### config.mk
export PLATFORM = asap7
export DESIGN_NAME = imem_loader
export DESIGN_NICKNAME = d
export VERILOG_FILES = /design/src/rtl/imem_loader.sv
export SDC_FILE = /design/constraint.sdc
export NUM_CORES = 1
export LEC_CHECK = 0
export BUFFER_PORTS_ARGS = -buffer_cell BUFx2_ASAP7_75t_R
export CAP_MARGIN = 20
export CORE_UTILIZATION = 30
export CORNER = TC
export DETAILED_ROUTE_END_ITERATION = 8
export PLACE_DENSITY = 0.51
export SKIP_LAST_GASP = 1
export SLEW_MARGIN = 0
export SYNTH_ARGS = -nofsm -noshare
export SYNTH_HDL_FRONTEND = slang
export SYNTH_SLANG_ARGS = --single-unit
### constraint.sdc
# times in ps, capacitances in fF
create_clock -name clk -period 350 [get_ports clk]
set_input_delay 17.5 -clock clk [delete_from_list [all_inputs] [get_ports clk]]
set_output_delay 17.5 -clock clk [all_outputs]
set_load 1 [all_outputs]
### src/rtl/imem_loader.sv
// imem_loader: loads a framed byte stream (length, N bytes, XOR checksum)
// into instruction memory starting at index 0.
//
// Ports:
//   clk, rst_n        clock, async active-low reset
//   start             one-cycle pulse, begins a load when idle
//   in_valid/in_data  byte stream input, accepted when in_ready is high
//   in_ready          loader accepts a byte this cycle (state only)
//   wr_en/addr/data   instruction-memory write port, 1-cycle latency
//   busy              load in progress
//   done/error        sticky result of the last load
//   loaded_count      bytes written by the current/last load
module imem_loader #(
  parameter int TIMEOUT = 255
) (
  input  logic       clk,
  input  logic       rst_n,
  input  logic       start,
  input  logic       in_valid,
  input  logic [7:0] in_data,
  output logic       in_ready,
  output logic       wr_en,
  output logic [7:0] wr_addr,
  output logic [7:0] wr_data,
  output logic       busy,
  output logic       done,
  output logic       error,
  output logic [7:0] loaded_count
);

  typedef enum logic [1:0] {
    S_IDLE,
    S_LEN,
    S_DATA,
    S_CHK
  } state_t;

  // Idle count that triggers the abort on the next empty cycle.
  localparam logic [7:0] TO_LAST = 8'(TIMEOUT - 1);

  state_t     state, state_nx;
  logic [7:0] remain, remain_nx;
  logic [7:0] acc, acc_nx;
  logic [7:0] idle, idle_nx;
  logic [7:0] cnt_nx;
  logic       busy_nx, done_nx, error_nx;
  logic       wr_en_nx;
  logic [7:0] wr_addr_nx, wr_data_nx;
  logic       accept;

  assign in_ready = (state != S_IDLE);
  assign accept   = in_valid && in_ready;

  always_ff @(posedge clk or negedge rst_n) begin
    if (!rst_n) begin
      state        <= S_IDLE;
      remain       <= 8'd0;
      acc          <= 8'd0;
      idle         <= 8'd0;
      loaded_count <= 8'd0;
      busy         <= 1'b0;
      done         <= 1'b0;
      error        <= 1'b0;
      wr_en        <= 1'b0;
      wr_addr      <= 8'd0;
      wr_data      <= 8'd0;
    end else begin
      state        <= state_nx;
      remain       <= remain_nx;
      acc          <= acc_nx;
      idle         <= idle_nx;
      loaded_count <= cnt_nx;
      busy         <= busy_nx;
      done         <= done_nx;
      error        <= error_nx;
      wr_en        <= wr_en_nx;
      wr_addr      <= wr_addr_nx;
      wr_data      <= wr_data_nx;
    end
  end

  always_comb begin
    state_nx   = state;
    remain_nx  = remain;
    acc_nx     = acc;
    idle_nx    = idle;
    cnt_nx     = loaded_count;
    busy_nx    = busy;
    done_nx    = done;
    error_nx   = error;
    wr_en_nx   = 1'b0;
    wr_addr_nx = wr_addr;
    wr_data_nx = wr_data;

    unique case (state)
      S_IDLE: begin
        if (start) begin
          state_nx = S_LEN;
          done_nx  = 1'b0;
          error_nx = 1'b0;
          cnt_nx   = 8'd0;
          acc_nx   = 8'd0;
          idle_nx  = 8'd0;
          busy_nx  = 1'b1;
        end
      end
      S_LEN: begin
        if (accept) begin
          if (in_data == 8'd0) begin
            state_nx = S_IDLE;
            error_nx = 1'b1;
            busy_nx  = 1'b0;
          end else begin
            remain_nx = in_data;
            state_nx  = S_DATA;
          end
        end
      end
      S_DATA: begin
        if (accept) begin
          wr_en_nx   = 1'b1;
          wr_addr_nx = loaded_count;
          wr_data_nx = in_data;
          cnt_nx     = loaded_count + 8'd1;
          acc_nx     = acc ^ in_data;
          remain_nx  = remain - 8'd1;
          if (remain == 8'd1)
            state_nx = S_CHK;
        end
      end
      S_CHK: begin
        if (accept) begin
          state_nx = S_IDLE;
          busy_nx  = 1'b0;
          if (in_data == acc)
            done_nx = 1'b1;
          else
            error_nx = 1'b1;
        end
      end
      default: state_nx = S_IDLE;
    endcase

    // Watchdog on a stalled stream while busy.
    if (state != S_IDLE) begin
      if (accept) begin
        idle_nx = 8'd0;
      end else if (idle == TO_LAST) begin
        state_nx = S_IDLE;
        error_nx = 1'b1;
        busy_nx  = 1'b0;
        idle_nx  = 8'd0;
      end else begin
        idle_nx = idle + 8'd1;
      end
    end
  end

endmodule

Word-level counts from Yosys, hierarchy flattened --
Index checks and enable logic that the tools add are counted.
Storage, ports and cells: register bits after elaboration 54, output and inout port bits 29, logic and storage cells 87
Cells by class: add/subtract/negate cells 3, equality and inequality tests 12, muxes and demuxes 46, bitwise operators 1, reductions and logical operators 14
Operator list (count):
- $mux W8 | 10
- $pmux W8 S2 | 3
- $mux W1 | 20
- $mux W2 | 9
- $add A8 B1 Y8 const B | 2
- $ne A2 B2 Y1 const B | 6
- $reduce_bool A2 Y1 | 6
- $eq A8 B1 Y1 const B | 1
- $eq A8 B8 Y1 | 1
- $eq A8 B8 Y1 const B | 1
- $logic_not A8 Y1 | 1
- $pmux W2 S4 | 1
- $reduce_and A4 Y1 | 2
- $sub A8 B1 Y8 const B | 1
- $xor A8 B8 Y8 | 1
- $pmux W1 S3 | 2
- $eq A2 B2 Y1 const B | 2
- $reduce_and A2 Y1 | 2
- $reduce_and A3 Y1 | 1
- $eq A2 B1 Y1 const B | 1
- $logic_not A2 Y1 | 1
- $pmux W1 S2 | 1
- $logic_and A1 B1 Y1 | 1

Logic depth before layout (Yosys ltp) --
Gate-level depths: netlist of the first run.
depth after elaboration 7, mapped depth 7

Least setup slack after synthesis of the first run --
Ideal clock, no wire load.
path kind register -> register, start register idle[5], end register idle[4], arrival 252.7 ps, data required time 341.5 ps, path slack 88.8 ps, cell stages (with the launch flop) 6, path buffers 1, cell sequence DFFASRHQNx1 OR4x1 OR5x1 AO32x1 BUFx6f OA211x2
On the way: word-level cells in the longest chain between the ends 4
Ends and longest elaborated chain:
- start: declaration | RTL line 44 | logic [7:0] idle, idle_nx;
- start signal: assignment | RTL line 71 | idle <= idle_nx;
- $eq A8 B8 Y1 | RTL line 148 | end else if (idle == TO_LAST) begin
- $mux W8 | RTL line 148
- $mux W8 | RTL line 146 | if (accept) begin
- $mux W8 | RTL line 145 | if (state != S_IDLE) begin
Every way passes these cells. A chain may end at the register's enable or synchronous reset.

Final worst setup path of the first run --
Ends and elaborated chain as after synthesis.

==> results of run 1 <==
## cell families after synthesis
logic type | Yosys count
simple gates | 84
buf+inv | 77
other cells | 1
compound gates | 101
flops | 54
xor+xnor | 12
## stage by stage
| stage | instance area (µm²) | setup slack (ps) | power (mW) | cells |
|---|---|---|---|---|
| floorplan | 48.64 | 88.76 | 0.6880 | 382 |
| detailed placement | 53.10 | 73.64 | 0.7688 | 497 |
| global route | 54.57 | 63.96 | 0.8938 | 515 |
| CTS | 54.57 | 73.09 | 0.8617 | 515 |
| global placement | 53.10 | 73.96 | 0.7667 | 497 |
| finish | 54.57 | 72.77 | 0.8562 | 515 |
## cell type report
class                           instances  area share, %
Multi-Input combinational cell        197          39.78
Sequential cell                        54          37.51
Timing Repair Buffer                   55          7.588
Tap cell                               90          4.809
Inverter                               57          4.622
Tie cell                               54          4.328
Clock buffer                            6          1.069
Clock inverter                          2         0.2939
## final timing paths
path,from,slack (ps),endpoint
setup / recovery,idle[5],73,idle[4]
hold / removal,rst_n,2,wr_en
setup reg to reg,idle[5],73,idle[4]
hold reg to reg,wr_addr[0],56,wr_addr[0]
max in group asynchronous,rst_n,303,idle[3]
min in group clk,in_data[0],6,acc[0]
## power breakdown
group | internal (mW) | switching (mW) | total, mW
sequential | 0.263 | 0.0594 | 0.322
clock | 0.0316 | 0.0614 | 0.0929
combinational | 0.214 | 0.227 | 0.441
## placed cells by master (no fill, tap or decap), drive strengths merged
master and count:
XOR2 2, TIEHI 54, AOI21 12, OA21 15
NOR2 4, AND2 16, DFFASRHQN 54, NAND2 16
XNOR2 10, BUF 61, NAND3 1, OR3 8
OA31 6, INV 59, OA22 2, AOI22 3
AND4 10, AND5 1, AO22 3, AOI211 1
OR2 5, AO21 20, OAI22 3, OAI21 15
AO32 5, AND3 12, OR4 8, OR5 3
OA211 16
## worst register-to-register path: cells and delay by family, from the launching register on
| kind | cells | stage delay, ps |
|---|---|---|
| AO/OA/AOI/OAI | 2 | 102 |
| AND/OR/NAND/NOR | 2 | 96 |
| flip-flops | 1 | 77 |
## flip-flops by register name, summed over array words and instances, names as in the netlist
signal and count:
acc 8, idle 8, loaded_count 8, remain 8, wr_addr 8, wr_data 8
state 2, busy 1, done 1, error 1, wr_en 1
## layer usage
layer | routed length [µm] | track usage [%] | vias up
M7 | 0 | 0 | -
M6 | 0 | 0 | 0
M5 | 19 | 1.493 | 0
M4 | 86 | 1.848 | 21
M3 | 479 | 11.35 | 190
M2 | 396 | 13.61 | 1907
M1 | - | - | 1258
==> results by group, run 1 <==
Status
  • Status: finished clean

Floorplanning
  • FP Rows: 45
  • I/O pins: 41
  • Chip Width: 14.43 µm
  • Die Ht: 14.43 µm
  • Die area: 208.1 µm²
  • Core area: 150.2 µm²
  • Initial core utilization: 30.83%

Power and ir drop
  • P_leak: 34.74 nW
  • Power Density: 15690 nW/µm²
  • Max IR drop VDD: 3.582 mV

Drt
  • Drt drc: 0
  • Initial detailed-routing violation count: 48
  • Drt wl/cell: 1.905 µm
  • Remaining antenna violation count: 0
  • Drt pass-1 iters: 3
  • Post-DR vias/cell: 6.555
  • Post-Route WL: 981 µm
  • Total number of vias: 3376

Synth
  • Cell variety after synth: 33
  • Compound-cell area share of the yosys netlist: 25.75%
  • Avg Cell Area, Syn: 0.1408 µm²
  • Main area contributors after synthesis: DFFASRHQNx1 (44%), INVx1 (5.2%), OA211x2 (4.0%)
  • Post-synthesis cell count: 329
  • Largest family of logic cells by synthesized area: compound AO/OA/AOI/OAI gates
  • Area share of the largest cell type after synthesis: 44.19%
  • Top_reg_cell synth: DFFASRHQNx1
  • XOR/XNOR Fraction of Synth Area: 4.155%
  • Area leader, netlist: DFFASRHQNx1
  • Yosys Warn Count: 1
  • #FFs+latches synth: 54
  • Sequential element share of the synthesized area: 44.19%
  • Post-synth top cells: INVx1 (55), DFFASRHQNx1 (54), AO21x1 (20)
  • Adder-cell share of the synthesized area: 0%
  • Simple logic cell fraction of the synthesized area: 16.97%
  • Post-Syn Area: 46.32 µm²
  • Most common cell in the netlist: INVx1
  • Async S/R FF share, synth: 100.0%

Global route
  • Tot GR Track Use: 5.797%
  • Largest net degree at the start of global routing: 55
  • Global-route wire length before repair: 1.537 mm
  • GRT Residual Overflow: 0
  • Vias in the first global route: 3059

Timing
  • Final min period: 277.2 ps
  • Setup violators final: 0
  • Slew HR: 25.08%
  • Tcrit/Tclk final: 79.21%
  • Final Max Tran Viols: 0
  • Highest Clock Rate: 3.607 GHz
  • Worst Tran Pin Value: 239.8 ps
  • RSZ-0062 raised after global routing: no
  • Setup_tns: 0 ps
  • Clk_skew: 3.747 ps
  • Hold Vio Cnt, Final: 0
  • Worst hold slack: 2.231 ps

Clocking
  • CTS Sinks: 54
  • Total CTS buffers: 5
  • CTS resizes: 0
  • Skew-Pair Late Insertion Delay: 61 ps
  • Post-CTS setup buffer count: 0
  • CTS Hold Bufs: 10
  • Bufs on Longest Clock Path: 2
  • CTS tree: built
  • Clk root buf: BUFx4
  • H-tree levels: 2
  • Clk slew on worst S/H paths: 31 ps

Final layout
  • # fillers: 750
  • Final nets: 436
  • Multi-input logic area: 21.71 µm²
  • Fraction of layout cells with a size suffix above 1: 32.24%
  • P&R area growth vs syn: 17.81%
  • Fin util: 36.32%
  • Antenna Cells: 0
  • Storage element area: 20.47 µm²

Setup path
  • Crit path max fanout: 8
  • Reg2Reg Depth: 4
  • Max stage delay cell, worst path: DFFASRHQNx1
  • CP Capture Type: flop
  • CP arrival: 336 ps
  • CP max stage delay: 77 ps
  • Worst-path cell chain: OR4x1 > OR5x1 > AO32x1 > OA211x2
  • Crit. path cell count: 4
  • Crit-path leading delay family: compound AO/OA/AOI/OAI gates
  • Crit path launch type: flop
  • Crit Path Class: flop to flop
  • CP bufs+invs: 0
  • Critical Path RT: 409 ps

Flow run
  • Max Cap Violations: 0

Placed design
  • Port Buffers: 40
  • Final GP Congestion: 0.5302
  • Final HPWL DP: 683.6 µm

Hold path
  • Worst Hold Class: primary input to async pin
Note: power is estimated with default switching activity, not from simulation.
==> inputs of run 2 (changes only) <==
clock period = 260 ps   (was 350 ps; I/O delays follow)
==> run 2 against run 1 <==
Clock skew is 2.5 ps higher. Via count is 2.7% higher. First-iteration DRC count is 50% higher. Core utilization is 2.3 points higher. Sequential cell count stayed put. Final area is 6.2% higher. Critical path type unchanged. Largest cell class unchanged. Highest routed layer unchanged.
==> results by group, run 2 (synthesis results as in run 1) <==
Status
  • Status: finished clean

Flow run
  • Max Cap Violations: 0

Setup path
  • Worst-path cell chain: INVx1 > AND4x1 > OA211x2 > OA22x2
  • Crit Path Class: flop to flop
  • Crit path max fanout: 11
  • CP max stage delay: 75 ps
  • CP arrival: 299 ps
  • CP Capture Type: flop
  • Crit path launch type: flop
  • Max stage delay cell, worst path: DFFASRHQNx1
  • Critical Path RT: 305 ps

Power and ir drop
  • Switch Pwr: 0.4807 mW
  • Internal: 0.7620 mW
  • Max IR drop VDD: 4.208 mV
  • Clock power frac: 12.0%
  • Part of the power in combinational logic: 54.1%
  • Power Density: 21440 nW/µm²
  • Switch share: 38.68%
  • Part of the power in registers: 33.8%
  • P_leak: 40.17 nW

Clocking
  • Clk slew on worst S/H paths: 30 ps
  • Total CTS buffers: 5
  • H-tree levels: 2
  • CTS tree: built
  • Clk root buf: BUFx4
  • Bufs on Longest Clock Path: 2
  • Skew-Pair Late Insertion Delay: 63 ps
  • CTS Sinks: 54

Placed design
  • Port Buffers: 40
  • Final HPWL DP: 736.7 µm
  • Cells after DPL: 522
  • Final GP Congestion: 0.5544

Timing
  • Hold Vio Cnt, Final: 0
  • Tcrit/Tclk final: 97.48%
  • Setup violators final: 0
  • Final min period: 253.4 ps
  • Highest Clock Rate: 3.946 GHz
  • Slew HR: 72.55%
  • Worst Tran Pin Value: 87.84 ps
  • RSZ-0062 raised after global routing: no
  • Setup_tns: 0 ps
  • Clk_skew: 6.234 ps
  • Final Max Tran Viols: 0

Global route
  • GRT Residual Overflow: 0
  • GRT M3 Usage: 12.40%
  • Tot GR Track Use: 6.145%
  • M2 Use GR: 14.24%
  • Vias in the first global route: 3286
  • Global routing's busiest layer: M2
  • M4 usage: 1.905%
  • Largest net degree at the start of global routing: 47
  • Global-route wire length before repair: 1.646 mm

Floorplanning
  • FP Rows: 45
  • Initial core utilization: 30.83%
  • Die Ht: 14.43 µm
  • I/O pins: 41
  • Chip Width: 14.43 µm
  • Core area: 150.2 µm²
  • Die area: 208.1 µm²

Drt
  • Drt drc: 0
  • Drt pass-1 iters: 4
  • Post-Route WL: 1.009 mm
  • Initial detailed-routing violation count: 72
  • Drt wl/cell: 1.838 µm
  • Total number of vias: 3467
  • Post-DR vias/cell: 6.315
  • Remaining antenna violation count: 0

Final layout
  • Commonest non-fill, non-tap cell in the layout: BUFx2
  • Post-Layout Cell Count: 549
  • Fraction of layout cells with a size suffix above 1: 37.47%
  • Final nets: 470
  • Antenna Cells: 0
  • Most frequent cells in the layout: BUFx2 (56), INVx1 (55), DFFASRHQNx1 (54), TIEHIx1 (54), BUFx3 (28)
  • Fin util: 38.57%
  • P&R area growth vs syn: 25.12%

Hold path
  • Worst Hold Class: primary input to flop
==> run 2: changes by cell type in the layout (fill, tap and decap cells not counted) <==
cell and change:
AO32x1 -1, BUFx3 +24, AO32x2 +1, INVx4 -1
BUFx10 +2, BUFx2 +5, BUFx6f +4
==> run 2: worst paths after layout <==
check	cells after the start	endpoint	slack (ps)	start
min in group asynchronous	5	wr_addr[2]	7	rst_n
min	4	error	3	in_valid
max reg2reg	4	remain[6]	7	state[1]
min reg2reg	1	wr_addr[0]	56	wr_addr[0]
max in group asynchronous	5	acc[7]	211	rst_n
max	4	remain[6]	7	state[1]
==> run 2: worst max-delay path, delay by kind of cell, from the launching register on <==
kind / cells / cell delay (ps)
flops: 1 / 75
simple gates: 1 / 57
compound gates: 2 / 56
buf+inv: 1 / 49
==> run 2: through the flow <==
step           worst slack [ps]  area, µm²  power, mW  hold WS, ps
2_1_floorplan             4.565      48.64     0.9261       -8.163
3_3_place_gp              8.464      55.52      1.083        15.88
3_5_place_dp              3.791      55.52      1.086        15.53
4_1_cts                   2.082      57.68      1.240        2.246
5_1_grt                  0.8653      57.96      1.299        1.660
6_report                  6.565      57.96      1.243        2.848
==> run 2: per-layer routing <==
metal | vias to the layer above | wire length [µm]
M3 | 138 | 505
M7 | - | 0
M4 | 26 | 63
M1 | 1326 | -
M2 | 1977 | 418
M5 | 0 | 21
M6 | 0 | 0
==> run 2: final cells by class <==
cell class                      count  area [µm²]
Sequential cell                    54       20.47
Fill cell                         741       92.29
Inverter                           57       2.522
Tie cell                           54       2.362
Multi-Input combinational cell    197       21.72
Clock buffer                        7      0.9185
Tap cell                           90       2.624
Clock inverter                      1     0.07290
Timing Repair Buffer               89       7.261
==> run 2: power by group through the flow <==
stage / Sequential [mW] / Combinational (mW) / Clock, mW
2_1_floorplan: 0.428 / 0.499 / 0
3_3_place_gp: 0.429 / 0.654 / 0
3_5_place_dp: 0.430 / 0.656 / 0
4_1_cts: 0.422 / 0.663 / 0.155
5_1_grt: 0.428 / 0.709 / 0.162
6_report: 0.420 / 0.673 / 0.150
==> run 2: what timing repair did <==
action                                 in CTS  in global routing
gates resized for setup                     0                  1
setup buffers                               0                  3
hold buffers                               16                  0
endpoints found under the hold margin      74                  0
setup endpoints to repair                   0                 13
==> inputs of run 3 (changes only) <==
ABC_AREA = 1   (was not set)
==> run 3 against run 2 <==
Final cell count down 2.6%. Count of clock-buffer cells in the layout is 1 lower. Critical endpoint is now loaded_count[1]. Maximum frequency decreased by 0.91%. Synthesized area fell by 3.8%. Highest routed layer unchanged. First-iteration DRC count is 39% lower. Hold slack got worse by 1.1 ps. Combinational power down 11%. Synthesized cell count decreased by 3.0%. Register-to-register slack worse by 2 ps.
==> results by group, run 3 <==
Status
  • Status: finished clean

Synth
  • Async S/R FF share, synth: 100.0%
  • Post-synth top cells: DFFASRHQNx1 (54), INVx1 (47), NOR2x1 (42)
  • Most common cell in the netlist: DFFASRHQNx1
  • Post-Syn Area: 44.57 µm²
  • #FFs+latches synth: 54
  • Cell variety after synth: 31
  • Area share of the largest cell type after synthesis: 45.93%
  • Post-synthesis cell count: 319
  • Main area contributors after synthesis: DFFASRHQNx1 (46%), NOR2x1 (8.2%), AO21x1 (6.1%)
  • Sequential element share of the synthesized area: 45.93%
  • Avg Cell Area, Syn: 0.1397 µm²
  • Top_reg_cell synth: DFFASRHQNx1
  • Area leader, netlist: DFFASRHQNx1
  • Yosys Warn Count: 1

Final layout
  • P&R area growth vs syn: 24.31%
  • Fraction of layout cells with a size suffix above 1: 29.53%
  • Most frequent cells in the layout: BUFx2 (58), DFFASRHQNx1 (54), TIEHIx1 (54)
  • Final nets: 460
  • Commonest non-fill, non-tap cell in the layout: BUFx2
  • Post-Layout Cell Count: 535
  • Antenna Cells: 0
  • Fin area: 55.40 µm²
  • Fin util: 38.38%

Placed design
  • Final GP Congestion: 0.5546
  • Placed cell area: 53.14 µm²
  • Final HPWL DP: 698 µm
  • Place WS: -1.943 ps
  • Port Buffers: 40
  • Cells after DPL: 508

Power and ir drop
  • Total power: 1.109 mW
  • Power Density: 20010 nW/µm²
  • Max IR drop VDD: 4.042 mV
  • P_leak: 36.47 nW

Drt
  • Drt pass-1 iters: 4
  • Drt drc: 0
  • Remaining antenna violation count: 0
  • M4 wire len: 70 µm
  • Initial detailed-routing violation count: 44
  • Post-Route WL: 909 µm
  • WL M2: 374 µm
  • M3 wire len: 438 µm
  • Drt wl/cell: 1.699 µm
  • Total number of vias: 3102
  • Post-DR vias/cell: 5.798

Timing
  • Final min period: 255.8 ps
  • Hold Vio Cnt, Final: 0
  • Worst Tran Pin Value: 120.9 ps
  • Highest Clock Rate: 3.910 GHz
  • Setup_tns: 0 ps
  • Clk_skew: 4.356 ps
  • Setup violators final: 0
  • Final Max Tran Viols: 0
  • RSZ-0062 raised after global routing: yes
  • Tcrit/Tclk final: 98.38%
  • Slew HR: 62.21%
  • Worst hold slack: 1.731 ps
  • Setup ws final: 4.225 ps

Global route
  • Vias in the first global route: 2988
  • GRT Residual Overflow: 0
  • Largest net degree at the start of global routing: 26
  • Tot GR Track Use: 5.876%
  • Global-route wire length before repair: 1.458 mm

Clocking
  • CTS tree: built
  • Skew-Pair Late Insertion Delay: 61 ps
  • Clk root buf: BUFx4
  • CTS Sinks: 54
  • Total CTS buffers: 5
  • CTS resizes: 0
  • H-tree levels: 2
  • Bufs on Longest Clock Path: 2
  • Clk slew on worst S/H paths: 27 ps

Floorplanning
  • Die area: 201.3 µm²
  • Die Ht: 14.19 µm
  • FP Rows: 44
  • I/O pins: 41
  • Core area: 144.3 µm²
  • Initial core utilization: 30.88%
  • Chip Width: 14.19 µm

Setup path
  • R2r setup slk: 4 ps
  • Crit path launch type: flop
  • Critical Path RT: 305 ps
  • Crit path max fanout: 6
  • CP arrival: 301 ps
  • CP Capture Type: flop
  • Crit Path Class: flop to flop

Hold path
  • Worst Hold Class: primary input to flop

Flow run
  • Max Cap Violations: 0
## run 3: repair_timing
action,4_1_cts,5_1_grt
cloned,0,0
setup buffers,1,2
hold buffers,17,1
pin swaps,0,1
endpoints found under the setup margin,2,13
endpoints found under the hold margin,50,14
## run 3: cell families after synthesis
group | after synthesis | synth area share [%]
AND/OR/NAND/NOR | 116 | 24.27
AO/OA/AOI/OAI | 74 | 17.76
buffers and inverters | 62 | 7.622
flip-flops | 54 | 45.93
XOR/XNOR | 12 | 4.318
other | 1 | 0.09814
## run 3: where the power goes
| group | total (mW) | internal [mW] | switching (mW) |
|---|---|---|---|
| sequential | 0.388 | 0.324 | 0.0637 |
| combinational | 0.597 | 0.278 | 0.319 |
| clock | 0.124 | 0.0482 | 0.0758 |
| total | 1.11 | 0.650 | 0.459 |
## run 3: layout make-up
type / count / area [µm²]
inverters: 53 / 2.449
well taps: 88 / 2.566
tie cells: 54 / 2.362
clock buffers: 6 / 0.6853
flip-flops and latches: 54 / 20.47
multi-input cells: 202 / 20.66
repair buffers: 78 / 6.211
fillers: 762 / 88.94
## run 3: worst paths after layout
check	to	depth (start not counted)	from
min in group asynchronous	remain[2]	5	rst_n
setup reg to reg	loaded_count[1]	8	state[1]
setup / recovery	loaded_count[1]	8	state[1]
hold / removal	error	5	start
max in group asynchronous	idle[5]	5	rst_n
hold reg to reg	loaded_count[3]	1	loaded_count[3]
## run 3: worst max-delay path, stage by stage (launching register included)
cell	delay, ps
DFFASRHQNx1	68
BUFx3	30
AND2x2	30
NAND2x2	21
INVx2	16
NOR2x2	15
BUFx3	25
AO21x1	17
AND2x2	19
## run 3: per-layer routing
layer,up-vias,global-route usage (%),share of wire [%]
M7,-,0,0
M5,0,1.987,2.8
M4,29,1.684,7.7
M6,0,0,0
M2,1723,13.28,41
M3,136,11.74,48
M1,1214,-,-
